==> src/rtl/if_fetch_if.sv <==
// -----------------------------------------------------------------------------
// if_fetch_if : instruction-memory bus between the fetch stage and imem.
//
// Signals
//   imem_req   fetch -> mem  request valid
//   imem_addr  fetch -> mem  word address of the request
//   imem_ack   mem -> fetch  request complete, imem_rdata valid this cycle
//   imem_rdata mem -> fetch  fetched instruction word
//
// Handshake: the requester raises imem_req with imem_addr and holds both
// stable until the cycle in which imem_ack is high; that cycle completes the
// transfer (ack may coincide with the first request cycle). imem_ack is only
// meaningful while imem_req is high, and at most one request is outstanding.
//
// Modports: master = fetch stage, slave = instruction memory.
// -----------------------------------------------------------------------------
interface if_fetch_if;
  logic        imem_req;
  logic [31:0] imem_addr;
  logic        imem_ack;
  logic [31:0] imem_rdata;

  modport master (
    output imem_req,
    output imem_addr,
    input  imem_ack,
    input  imem_rdata
  );

  modport slave (
    input  imem_req,
    input  imem_addr,
    output imem_ack,
    output imem_rdata
  );
endinterface

==> src/rtl/if_fetch.sv <==
// -----------------------------------------------------------------------------
// if_fetch : instruction fetch stage.
//
// Owns the program counter, issues one-outstanding requests to instruction
// memory and registers each returned word together with its PC+4 into the
// outputs feeding the IF_ID pipeline register. Supports stall (hold outputs,
// no new request) and redirect (flush and restart at redirect_pc); priority
// is reset > redirect > stall > normal.
//
// Ports
//   clk, reset      clock, synchronous active-high reset
//   stall           hold outputs, do not launch a new request
//   redirect        flush and restart fetch at redirect_pc
//   redirect_pc     target address, bits [1:0] ignored
//   mem             imem bus (if_fetch_if.master)
//   valid_out       instr_out/pc_out hold a real instruction
//   instr_out       fetched instruction (NOP on bubbles)
//   pc_out          fetch address + 4 (modulo 2^32)
//   state_dbg       current FSM state: 0 IDLE, 1 REQ, 2 HOLD, 3 DROP
// -----------------------------------------------------------------------------
module if_fetch #(
  parameter logic [31:0] RESET_PC = 32'h0000_0000,
  parameter logic [31:0] NOP      = 32'h0000_0000
) (
  input  logic              clk,
  input  logic              reset,
  input  logic              stall,
  input  logic              redirect,
  input  logic [31:0]       redirect_pc,
  if_fetch_if.master        mem,
  output logic              valid_out,
  output logic [31:0]       instr_out,
  output logic [31:0]       pc_out,
  output logic [1:0]        state_dbg
);

  typedef enum logic [1:0] {
    S_IDLE = 2'd0,
    S_REQ  = 2'd1,
    S_HOLD = 2'd2,
    S_DROP = 2'd3
  } state_t;

  state_t      state, state_d;
  logic [31:0] pc, pc_d;
  logic [31:0] drop_addr, drop_addr_d;   // address of the abandoned request
  logic [31:0] buf_instr, buf_instr_d;   // word captured while stalled
  logic [31:0] buf_pc, buf_pc_d;
  logic        valid_d;
  logic [31:0] instr_d;
  logic [31:0] pc_out_d;
  logic [31:0] pc_plus4;
  logic [31:0] redirect_tgt;

  assign pc_plus4     = pc + 32'd4;
  assign redirect_tgt = redirect_pc & ~32'd3;

  // In DROP the old request is still on the bus, so its address must be
  // presented even though pc already points at the redirect target.
  assign mem.imem_req  = (state == S_REQ) || (state == S_DROP);
  assign mem.imem_addr = (state == S_DROP) ? drop_addr : pc;
  assign state_dbg     = state;

  always_ff @(posedge clk) begin
    if (reset) begin
      state     <= S_IDLE;
      pc        <= RESET_PC;
      drop_addr <= RESET_PC;
      buf_instr <= NOP;
      buf_pc    <= 32'd0;
      valid_out <= 1'b0;
      instr_out <= NOP;
      pc_out    <= 32'd0;
    end else begin
      state     <= state_d;
      pc        <= pc_d;
      drop_addr <= drop_addr_d;
      buf_instr <= buf_instr_d;
      buf_pc    <= buf_pc_d;
      valid_out <= valid_d;
      instr_out <= instr_d;
      pc_out    <= pc_out_d;
    end
  end

  always_comb begin
    state_d     = state;
    pc_d        = pc;
    drop_addr_d = drop_addr;
    buf_instr_d = buf_instr;
    buf_pc_d    = buf_pc;
    valid_d     = valid_out;
    instr_d     = instr_out;
    pc_out_d    = pc_out;

    // Flush common to every state: bubble on the outputs, empty buffer,
    // restart address loaded. pc_out is left as is on a bubble.
    if (redirect) begin
      valid_d     = 1'b0;
      instr_d     = NOP;
      buf_instr_d = NOP;
      buf_pc_d    = 32'd0;
      pc_d        = redirect_tgt;
    end

    case (state)
      S_IDLE: begin
        state_d = S_REQ;
      end

      S_REQ: begin
        if (redirect) begin
          if (!mem.imem_ack) begin
            // Old request still pending: finish it on the bus, drop its data.
            state_d     = S_DROP;
            drop_addr_d = pc;
          end
        end else if (stall) begin
          if (mem.imem_ack) begin
            buf_instr_d = mem.imem_rdata;
            buf_pc_d    = pc_plus4;
            pc_d        = pc_plus4;
            state_d     = S_HOLD;
          end
        end else if (mem.imem_ack) begin
          valid_d  = 1'b1;
          instr_d  = mem.imem_rdata;
          pc_out_d = pc_plus4;
          pc_d     = pc_plus4;
        end else begin
          valid_d = 1'b0;
          instr_d = NOP;
        end
      end

      S_HOLD: begin
        if (redirect) begin
          state_d = S_REQ;
        end else if (!stall) begin
          valid_d     = 1'b1;
          instr_d     = buf_instr;
          pc_out_d    = buf_pc;
          buf_instr_d = NOP;
          buf_pc_d    = 32'd0;
          state_d     = S_REQ;
        end
      end

      S_DROP: begin
        // A redirect here only retargets pc; the bus keeps the old request.
        // Once the old request acks, fetching resumes at pc, which already
        // includes any redirect seen in this same cycle.
        if (mem.imem_ack) begin
          state_d = S_REQ;
        end
      end

      default: begin
        state_d = S_IDLE;
      end
    endcase
  end

endmodule

==> src/flat_wrapper.sv <==
// flat-port wrapper written by rule: the top's interface ports become plain ports
module if_fetch_flat 
#(
  parameter logic [31:0] RESET_PC = 32'h0000_0000,
  parameter logic [31:0] NOP      = 32'h0000_0000
)
  (clk, reset, stall, redirect, redirect_pc, valid_out, instr_out, pc_out, state_dbg, mem_imem_req, mem_imem_addr, mem_imem_ack, mem_imem_rdata);
  if_fetch_if mem_i ();
  input  logic clk;
  input  logic reset;
  input  logic stall;
  input  logic redirect;
  input  logic [31:0] redirect_pc;
  output logic valid_out;
  output logic [31:0] instr_out;
  output logic [31:0] pc_out;
  output logic [1:0] state_dbg;
  output wire logic [$bits(mem_i.imem_req)-1:0] mem_imem_req;
  output wire logic [$bits(mem_i.imem_addr)-1:0] mem_imem_addr;
  input wire logic [$bits(mem_i.imem_ack)-1:0] mem_imem_ack;
  input wire logic [$bits(mem_i.imem_rdata)-1:0] mem_imem_rdata;
  assign mem_imem_req = mem_i.imem_req;
  assign mem_imem_addr = mem_i.imem_addr;
  assign mem_i.imem_ack = mem_imem_ack;
  assign mem_i.imem_rdata = mem_imem_rdata;
  if_fetch #(.RESET_PC(RESET_PC), .NOP(NOP)) u_core (.clk(clk), .reset(reset), .stall(stall), .redirect(redirect), .redirect_pc(redirect_pc), .mem(mem_i), .valid_out(valid_out), .instr_out(instr_out), .pc_out(pc_out), .state_dbg(state_dbg));
endmodule
==> config.mk <==
export PLATFORM = ihp-sg13g2
export DESIGN_NAME = if_fetch_flat
export DESIGN_NICKNAME = d
export VERILOG_FILES = /design/src/rtl/if_fetch_if.sv /design/src/rtl/if_fetch.sv /design/src/flat_wrapper.sv
export SDC_FILE = /design/constraint.sdc
export NUM_CORES = 1
export LEC_CHECK = 0
export BUFFER_PORTS_ARGS = -buffer_cell sg13g2_buf_2
export CAP_MARGIN = 20
export CELL_PAD_IN_SITES_DETAIL_PLACEMENT = 0
export CELL_PAD_IN_SITES_GLOBAL_PLACEMENT = 1
export CORE_MARGIN = 25
export CORE_UTILIZATION = 40
export DETAILED_ROUTE_END_ITERATION = 16
export PLACE_DENSITY_LB_ADDON = 0.15
export SETUP_SLACK_MARGIN = 0.02
export SLEW_MARGIN = 20
export SYNTH_ARGS = -nofsm -noshare
export SYNTH_HDL_FRONTEND = slang
export SYNTH_SLANG_ARGS = --single-unit
==> constraint.sdc <==
create_clock -name clk -period 4.25 [get_ports clk]
set_input_delay 0.6375 -clock clk [delete_from_list [all_inputs] [get_ports clk]]
set_output_delay 0.6375 -clock clk [all_outputs]
set_load 0.02 [all_outputs]
==> results of run 1 <==
==> synth_stat cells, drive strengths merged <==
master / n
buf: 128
and2: 21
nor3: 14
nand4: 31
nor2: 85
nand2b: 6
dfrbpq: 195
nand2: 162
nand3: 28
xnor2: 20
nor4: 10
and4: 7
a21oi: 115
inv: 13
xor2: 35
mux2: 43
o21ai: 83
and3: 5
or3: 1
a221oi: 3
a21o: 15
nand3b: 6
tiehi: 1
or2: 2
a22oi: 79
nor2b: 2
==> critical path: stages, from the launching register on <==
cell and delay (ps):
dfrbpq_1 210, buf_1 160, nand2_1 360, buf_1 280
mux2_1 190, buf_2 110
==> kinds of logic (layout without fill, tap and decap cells) <==
kind of cell	Yosys count	in the layout
and+or+nand+nor	380	380
buffers and inverters	141	347
xor gates and xnor gates	55	55
other	1	195
DFF	195	195
muxes	43	43
AOI/OAI and AO/OA	295	295
==> flip-flops by register name (all words and copies together), names as in the netlist <==
register,flops
u_core.state_dbg,2
u_core.buf_instr,32
u_core.drop_addr,32
u_core.instr_out,32
u_core.buf_pc,32
u_core.pc,32
u_core.pc_out,32
u_core.valid_out,1
==> power breakdown <==
| part | total (mW) | switching [mW] | internal, mW |
|---|---|---|---|
| Sequential | 2.56 | 0.0265 | 2.53 |
| Clock | 1.70 | 0.579 | 1.12 |
| Combinational | 0.258 | 0.168 | 0.0893 |
| Total | 4.52 | 0.774 | 3.74 |
==> cells in the final DEF (no fill, tap or decap), types with 3 or more instances in the layout <==
master,n
nand4_1,31
and3_1,5
inv_1,16
mux2_1,43
nand3b_1,6
nand2b_1,6
o21ai_1,83
dfrbpq_1,195
a21oi_1,115
buf_8,33
buf_16,16
nand3_1,28
and4_1,7
xnor2_1,20
and2_1,21
a221oi_1,3
nor3_1,14
buf_1,116
a22oi_1,79
tiehi,195
nor2_1,85
nor4_1,6
xor2_1,35
a21o_1,15
nor4_2,4
buf_2,166
nand2_1,162
==> stage by stage <==
step	area (um^2)	total power, mW
global route	22600	4.66
floorplan	19700	2.74
detailed placement	21100	2.84
CTS	22600	4.55
finish	22600	4.52
global placement	21100	2.84
==> layer usage <==
layer	up-vias	global-route usage (%)	wire length [um]
Metal5	-	0	0
Metal4	0	0.0249	539
Metal3	103	13.6	19900
Metal2	3856	18.6	21300
Metal1	4595	-	-
==> area by class of cell <==
| type | instances | share of cell area (%) |
|---|---|---|
| Tie cell | 195 | 6.27 |
| Clock inverter | 3 | 0.0723 |
| Sequential cell | 195 | 42.3 |
| Inverter | 13 | 0.313 |
| Multi-Input combinational cell | 773 | 34.0 |
| Clock buffer | 49 | 6.66 |
| Timing Repair Buffer | 282 | 10.4 |
==> worst paths after layout <==
path	from	endpoint	slack (ps)
worst max-delay path	u_core.state_dbg[0]	mem_imem_addr[18]	1920
worst min-delay path	u_core.buf_pc[29]	u_core.buf_pc[29]	280
worst min register to register	u_core.buf_pc[29]	u_core.buf_pc[29]	280
worst max register to register	u_core.state_dbg[0]	u_core.pc[26]	2300
==> impl_metrics.py, run 1 <==
metrics = {
    "timing": {
        "maxSlewViolCount": 0,
        "max_slew_margin_pct": 81.3,
        "rsz0062_at_grt": "no",
        "min_period_over_period_pct": 54.9,
        "finClkSkew_ps": 7.52,
        "setup_tns_ps": 0,
        "finalWorstSetupSlack_ps": 1920,
        "final-setup-viol-count": 0,
        "clock.fmax_mhz": 429,
        "timing.hold.ws_ps": 282,
        "hold_violations": 0,
        "period_needed_ps": 2330,
        "tightest_slew_ps": 469,
        "drv_fanout": 1,
    },
    "floorplanning": {
        "die_y_um": 264,
        "rows": 56,
        "core_um2": 45100,
        "initial_core_util_pct": 40.6,
        "ios": 169,
        "die_w_um": 264,
        "die-area_um2": 69700,
        "tap_cells": 0,
    },
    "hold_path": {
        "hold_class": "register to register",
        "whs_path_depth": 2,
    },
    "power": {
        "leakagePower_nw": 1490,
        "vdd_drop_max_uv": 5000,
        "pwr_density_cell_nw_per_um2": 200,
    },
    "detailed_routing": {
        "routedWlPerCell_um": 27.7,
        "finalWirelength_um": 41800,
        "via_count": 8554,
        "drc": 0,
        "vias_per_cell": 5.66,
        "antenna_left": 0,
        "drt_pass1_iterations": 5,
        "drt-initial-drc-count": 375,
    },
    "synth": {
        "yosysTopAreaCell": "dfrbpq_1",
        "ys_seq_area_share_pct": 52.2,
        "synth_comb_area_leader": "simple AND/OR/NAND/NOR gates",
        "synth_area_leaders": "dfrbpq_1 52%, nand2_1 6.4%, a21oi_1 5.7%",
        "synth_area_per_cell_um2": 16.5,
        "syn-cell-area_um2": 18300,
        "ys_ff_latch": 195,
        "synth-simple-area-share_pct": 17.5,
        "synth_compound_area_share_pct": 15.8,
        "syn_inst": 1110,
        "yosysTopAreaCellShare_pct": 52.2,
        "synth_xor_xnor_area_share_pct": 4.36,
        "yosys_warnings": 1,
        "synth_cell_types": 30,
        "synthMuxAreaShare_pct": 4.26,
    },
    "clock_network": {
        "cts_resized": 0,
        "clock-sinks": 195,
        "cts_setup_buffers": 0,
        "cts_buffers": 49,
        "path_clk_slew_ps": 30,
        "tritoncts": "done",
        "htree_num_levels": 5,
        "cts-root-buf": "buf_8",
        "cts_buffer_depth": 3,
        "clock_latency_ps": 370,
        "hold_buffers": 0,
    },
    "finish": {
        "postLayoutCoreUtil_pct": 50.0,
        "nets": 1578,
        "fillCellCount": 2725,
        "regArea_um2": 9550,
        "finalNonFillerCells": 1510,
        "drive_gt1_share_pct": 14.5,
        "multi_input_area_um2": 7670,
        "diodes": 0,
        "area_delta_synth_final_pct": 23.2,
    },
    "outcome": {
        "violations": "fanout limit",
        "status": "finished with violations",
    },
    "global_routing": {
        "grt_pass1_wl_um": 63600,
        "grt_max_degree": 17,
        "antenna_found_initial": 0,
        "grt_overflow_total": 0,
        "grt_pass1_vias": 9136,
        "grt_usage_pct": 7.93,
    },
    "worst_setup_path": {
        "critical_path.max_fanout": 8,
        "worstSetupPathType": "register to output port",
        "worst_setup_path_start_kind": "register",
        "worst_ep_arrival_time_ps": 1700,
        "cp_data_required_time_ps": 3610,
        "critPathCaptureType": "output port",
        "reg2regPathDepth": 7,
    },
    "placed_design": {
        "preCtsSetupSlack_ps": 1780,
        "place_congestion": 0.524,
        "hpwl_um": 32900,
        "place_inst": 1458,
        "io_buffers": 166,
    },
    "run": {
        "drv_cap": 0,
    },
}
No activity file was read; power rests on OpenSTA's default activity.
==> run 2: changes to the inputs <==
==> constraint.sdc (replaced) <==
create_clock -name clk -period 2.4 [get_ports clk]
set_input_delay 0.36 -clock clk [delete_from_list [all_inputs] [get_ports clk]]
set_output_delay 0.36 -clock clk [all_outputs]
set_load 0.02 [all_outputs]
==> run 2 against run 1 <==
  * The run still ends with fanout limit unresolved
  * Routed wire length grew 1.4%
  * Design area up 0.35%
  * Total power rose by 77%
  * Highest routed layer unchanged
  * Utilization up 0.17 points
  * Final cell count grew 0.66%
==> impl_metrics.py, run 2 (synthesis gave the netlist of run 1 again) <==
metrics = {
    "detailed_routing": {
        "finalWirelength_um": 42300,
        "wl_metal4_um": 852,
        "via_count": 8567,
        "wl_metal3_um": 20000,
        "wl_metal2_um": 21500,
        "drc": 0,
        "drt_pass1_iterations": 5,
        "vias_per_cell": 5.64,
        "drt-initial-drc-count": 479,
        "routedWlPerCell_um": 27.9,
        "antenna_left": 0,
    },
    "timing": {
        "period_needed_ps": 2000,
        "timing.hold.ws_ps": 151,
        "hold_violations": 0,
        "tightest_slew_ps": 468,
        "final-setup-viol-count": 0,
        "maxSlewViolCount": 0,
        "clock.fmax_mhz": 501,
        "drv_fanout": 1,
        "rsz0062_at_grt": "no",
        "min_period_over_period_pct": 83.2,
        "setup_tns_ps": 0,
        "max_slew_margin_pct": 81.3,
        "finClkSkew_ps": 4.66,
    },
    "global_routing": {
        "grt_pass1_vias": 9032,
        "grt_max_degree": 17,
        "use_metal3_pct": 13.7,
        "busiest_layer": "Metal2",
        "metal4_usage_pct": 0.106,
        "grt_pass1_wl_um": 64000,
        "grt_usage_pct": 8.03,
        "grt_overflow_total": 0,
        "antenna_found_initial": 0,
        "grt_use_metal2_pct": 18.8,
    },
    "floorplanning": {
        "ios": 169,
        "tap_cells": 0,
        "die-area_um2": 69700,
        "initial_core_util_pct": 40.6,
        "core_um2": 45100,
        "rows": 56,
        "die_y_um": 264,
        "die_w_um": 264,
    },
    "clock_network": {
        "cts_buffers": 49,
        "clock_latency_ps": 370,
        "clock-sinks": 195,
        "cts_resized": 0,
        "cts_setup_buffers": 0,
        "htree_num_levels": 5,
        "cts_buffer_depth": 3,
        "hold_buffers": 0,
        "tritoncts": "done",
        "cts-root-buf": "buf_8",
        "path_clk_slew_ps": 30,
    },
    "finish": {
        "area_delta_synth_final_pct": 23.7,
        "diodes": 0,
        "final_area_um2": 22700,
        "fillCellCount": 2672,
        "nets": 1588,
        "drive_gt1_share_pct": 14.6,
        "finalNonFillerCells": 1520,
        "final_cell_mix": "195 x dfrbpq_1, 195 x tiehi, 169 x buf_2",
    },
    "power": {
        "vdd_drop_max_uv": 5610,
        "p_clk_share_pct": 37.6,
        "power_frac_comb_pct": 5.7,
        "p_switching_mw": 1.36,
        "leakagePower_nw": 1500,
        "pwr_density_cell_nw_per_um2": 353,
        "cellInternalPower_mw": 6.62,
        "p_sw_share_pct": 17.1,
        "pwr-share-seq_pct": 56.7,
    },
    "worst_setup_path": {
        "worst_setup_path_start_kind": "register",
        "critical_path.max_fanout": 8,
        "reg2regPathDepth": 6,
        "r2r_slack_ps": 590,
        "worstSetupPathType": "register to output port",
        "cp_data_required_time_ps": 2040,
        "worst_ep_arrival_time_ps": 1640,
        "r2r_end": "u_core.pc[20]",
        "rr_startpoint": "u_core.pc[3]",
        "critPathCaptureType": "output port",
    },
    "hold_path": {
        "hp-start": "redirect_pc[30]",
        "hold_class": "input port to register",
        "whs_path_depth": 3,
        "hold_end": "u_core.pc[30]",
    },
    "outcome": {
        "status": "finished with violations",
        "violations": "fanout limit",
    },
    "run": {
        "drv_cap": 0,
    },
    "placed_design": {
        "place_congestion": 0.524,
        "io_buffers": 166,
        "place_inst": 1468,
        "hpwl_um": 33500,
        "placed_cell_area_um2": 21100,
    },
}
==> run 2: cell types whose count changed in the layout (fill, tap and decap cells not counted), sizes merged <==
cell and delta:
buf +10
==> run 2: power by group through the flow <==
| stage | logic [mW] | registers, mW | clock network [mW] |
|---|---|---|---|
| 2_1_floorplan | 0.300 | 4.55 | 0 |
| 3_3_place_gp | 0.461 | 4.57 | 0 |
| 5_1_grt | 0.518 | 4.53 | 3.19 |
| 4_1_cts | 0.465 | 4.53 | 3.05 |
| 6_report | 0.459 | 4.53 | 3.00 |
| 3_5_place_dp | 0.463 | 4.57 | 0 |
==> run 2: worst max-delay path by stage <==
stage                             start                end  slack [ps]  depth (start not counted)
floorplan           u_core.state_dbg[1]  mem_imem_addr[14]         760                          6
global placement           mem_imem_ack      u_core.pc[21]         400                          7
detailed placement         mem_imem_ack  u_core.pc_out[25]         420                          7
CTS                 u_core.state_dbg[0]   mem_imem_addr[8]         340                          5
global route        u_core.state_dbg[0]   mem_imem_addr[8]         260                          5
finish              u_core.state_dbg[0]   mem_imem_addr[8]         400                          5
==> run 2: area by class of cell <==
| type | instances | area [um^2] | area share (%) |
|---|---|---|---|
| clock buffer | 49 | 1500 | 6.64 |
| tie | 195 | 1420 | 6.25 |
| inverter | 13 | 70.8 | 0.312 |
| timing repair buffer | 292 | 2430 | 10.7 |
| clock inverter | 3 | 16.3 | 0.0721 |
| sequential | 195 | 9550 | 42.2 |
| multi-input combinational | 773 | 7670 | 33.8 |
==> run 2: critical path: stages (launching register included) <==
cell and delay (ps):
dfrbpq_1 220, buf_1 180, and2_1 230, buf_1 270
mux2_1 250, buf_2 110
==> run 2: routing by layer <==
layer	up-vias	share of wire [%]
Metal1	4610	-
Metal2	3856	51
Metal3	101	47
Metal4	0	2.0
Metal5	-	0
==> run 2: per-stage QoR <==
stage	power, mW	setup WS, ps	utilization (%)
2_1_floorplan	4.85	756	-
3_5_place_dp	5.03	425	46.8
4_1_cts	8.05	341	50.2
6_report	7.99	402	50.2
5_1_grt	8.24	255	50.2
3_3_place_gp	5.03	401	46.8
==> run 3: changes to the inputs <==
==> constraint.sdc (replaced) <==
create_clock -name clk -period 2 [get_ports clk]
set_input_delay 0.3 -clock clk [delete_from_list [all_inputs] [get_ports clk]]
set_output_delay 0.3 -clock clk [all_outputs]
set_load 0.02 [all_outputs]
==> run 3 against run 2 <==
  * The run still ends with fanout limit unresolved
  * Clock-buffer cell count unchanged
  * Global-route usage up 0.087 points
  * First-iteration DRC count down 14%
  * Clock power is 21% higher
  * Critical path depth fell by 1
  * Non-clock buffer count is 19 higher
  * Register-to-register slack got worse by 290 ps
  * Design area grew 0.78%
  * Sequential cell count is the same
  * Via count up 0.11%
  * Worst hold slack worse by 58 ps
  * Critical endpoint is now mem_imem_addr[9]
  * Largest cell class unchanged
==> impl_metrics.py, run 3 (synthesis gave the netlist of run 1 again) <==
metrics = {
    "outcome": {
        "status": "finished with violations",
        "violations": "fanout limit",
    },
    "worst_setup_path": {
        "slowest_stage": "buf_1",
        "path_depth": 4,
        "critical_path.max_fanout": 8,
        "rr_startpoint": "u_core.pc[11]",
        "crit_chain": "and2_1 > buf_1 > mux2_1 > buf_2",
        "critical_path.top_delay_family": "buffers and inverters",
        "cp_data_required_time_ps": 1700,
        "reg2regPathDepth": 6,
        "cp.buffers_inverters": 2,
        "critPathLaunch": "u_core.state_dbg[0]",
        "critPathCaptureType": "output port",
        "worst_setup_path_start_kind": "register",
        "r2r_end": "u_core.pc[21]",
        "crit_end": "mem_imem_addr[9]",
        "max_stage_delay_ps": 270,
        "worst_ep_arrival_time_ps": 1460,
        "r2r_slack_ps": 300,
        "worstSetupPathType": "register to output port",
    },
    "finish": {
        "nets": 1607,
        "diodes": 0,
        "multi_input_area_um2": 7670,
        "finalNonFillerCells": 1539,
        "area_delta_synth_final_pct": 24.6,
        "fillCellCount": 2692,
        "drive_gt1_share_pct": 14.9,
        "final_cell_mix": "195 x dfrbpq_1, 195 x tiehi, 173 x buf_2",
        "regArea_um2": 9550,
        "postLayoutCoreUtil_pct": 50.6,
    },
    "power": {
        "p_sw_share_pct": 17.2,
        "power_frac_comb_pct": 5.8,
        "pwr_density_cell_nw_per_um2": 421,
        "cellInternalPower_mw": 7.96,
        "leakagePower_nw": 1490,
        "pwr-share-seq_pct": 56.5,
        "p_clk_share_pct": 37.6,
        "p_switching_mw": 1.65,
        "power_mw": 9.61,
        "vdd_drop_max_uv": 14700,
    },
    "clock_network": {
        "htree_num_levels": 5,
        "tritoncts": "done",
        "cts_buffers": 49,
        "path_clk_slew_ps": 30,
        "cts_resized": 0,
        "cts_buffer_depth": 3,
        "cts_setup_buffers": 0,
        "clock_latency_ps": 380,
        "clock-sinks": 195,
        "hold_buffers": 0,
        "cts-root-buf": "buf_8",
    },
    "floorplanning": {
        "tap_cells": 0,
        "rows": 56,
        "ios": 169,
        "initial_core_util_pct": 40.6,
        "die-area_um2": 69700,
        "die_w_um": 264,
        "core_um2": 45100,
        "die_y_um": 264,
    },
    "hold_path": {
        "hold_class": "input port to register",
    },
    "detailed_routing": {
        "vias_per_cell": 5.57,
        "drt-initial-drc-count": 414,
        "drc": 0,
        "antenna_left": 0,
        "finalWirelength_um": 42500,
        "drt_pass1_iterations": 6,
        "via_count": 8576,
        "routedWlPerCell_um": 27.6,
    },
    "global_routing": {
        "grt_usage_pct": 8.11,
        "grt_pass1_wl_um": 64700,
        "grt_pass1_vias": 9248,
        "grt_overflow_total": 0,
        "antenna_found_initial": 0,
        "grt_max_degree": 17,
    },
    "timing": {
        "tightest_slew_ps": 488,
        "hold_violations": 0,
        "setup_tns_ps": 0,
        "maxSlewViolCount": 0,
        "rsz0062_at_grt": "no",
        "final-setup-viol-count": 0,
        "clock.fmax_mhz": 569,
        "timing.hold.ws_ps": 93.7,
        "min_period_over_period_pct": 87.8,
        "period_needed_ps": 1760,
        "drv_fanout": 1,
        "max_slew_margin_pct": 80.6,
        "finClkSkew_ps": 6.73,
    },
    "run": {
        "drv_cap": 0,
    },
    "placed_design": {
        "place_inst": 1487,
        "hpwl_um": 33700,
        "place_congestion": 0.522,
        "io_buffers": 166,
    },
}
## run 3: worst min-delay path by stage
stage,startpoint,endpoint,depth (start not counted)
after detailed placement,u_core.buf_pc[22],u_core.buf_pc[22],2
final,redirect_pc[29],u_core.pc[29],3
after floorplan,u_core.buf_pc[20],u_core.buf_pc[20],2
after CTS,redirect_pc[30],u_core.pc[30],3
after global placement,u_core.buf_pc[22],u_core.buf_pc[22],2
after global routing,redirect_pc[29],u_core.pc[29],3
## run 3: final cells by class
type / count / share of cell area, %
clock buffers: 49 / 6.59
clock inverters: 3 / 0.0715
inverters: 13 / 0.310
multi-input cells: 773 / 33.6
flip-flops and latches: 195 / 41.8
tie cells: 195 / 6.20
repair buffers: 311 / 11.4
## run 3: power by group through the flow
stage	Clock (mW)	Combinational, mW	Sequential [mW]
after floorplan	0	0.360	5.46
after global placement	0	0.560	5.48
after detailed placement	0	0.562	5.48
after CTS	3.67	0.564	5.43
after global routing	3.84	0.627	5.44
final	3.62	0.560	5.43
## run 3: stage by stage
step,setup WS (ps),instance area [um^2]
2_1_floorplan,416,19700
3_3_place_gp,291,21300
3_5_place_dp,238,21300
4_1_cts,170,22800
5_1_grt,87.5,22800
6_report,243,22800
## run 3: worst register-to-register path: cells and delay by family (launching register included)
| kind | cells | stage delay, ps |
|---|---|---|
| AO/OA/AOI/OAI | 1 | 90 |
| buffers and inverters | 1 | 180 |
| AND/OR/NAND/NOR | 3 | 910 |
| flip-flops | 1 | 260 |
| XOR/XNOR | 1 | 130 |
## run 3: metal layers
metal / vias to the layer above / wire length (um) / track usage (%)
Metal5: - / 0 / 0
Metal4: 0 / 641 / 0.0811
Metal3: 97 / 20200 / 13.8
Metal2: 3822 / 21700 / 19.1
Metal1: 4657 / - / -
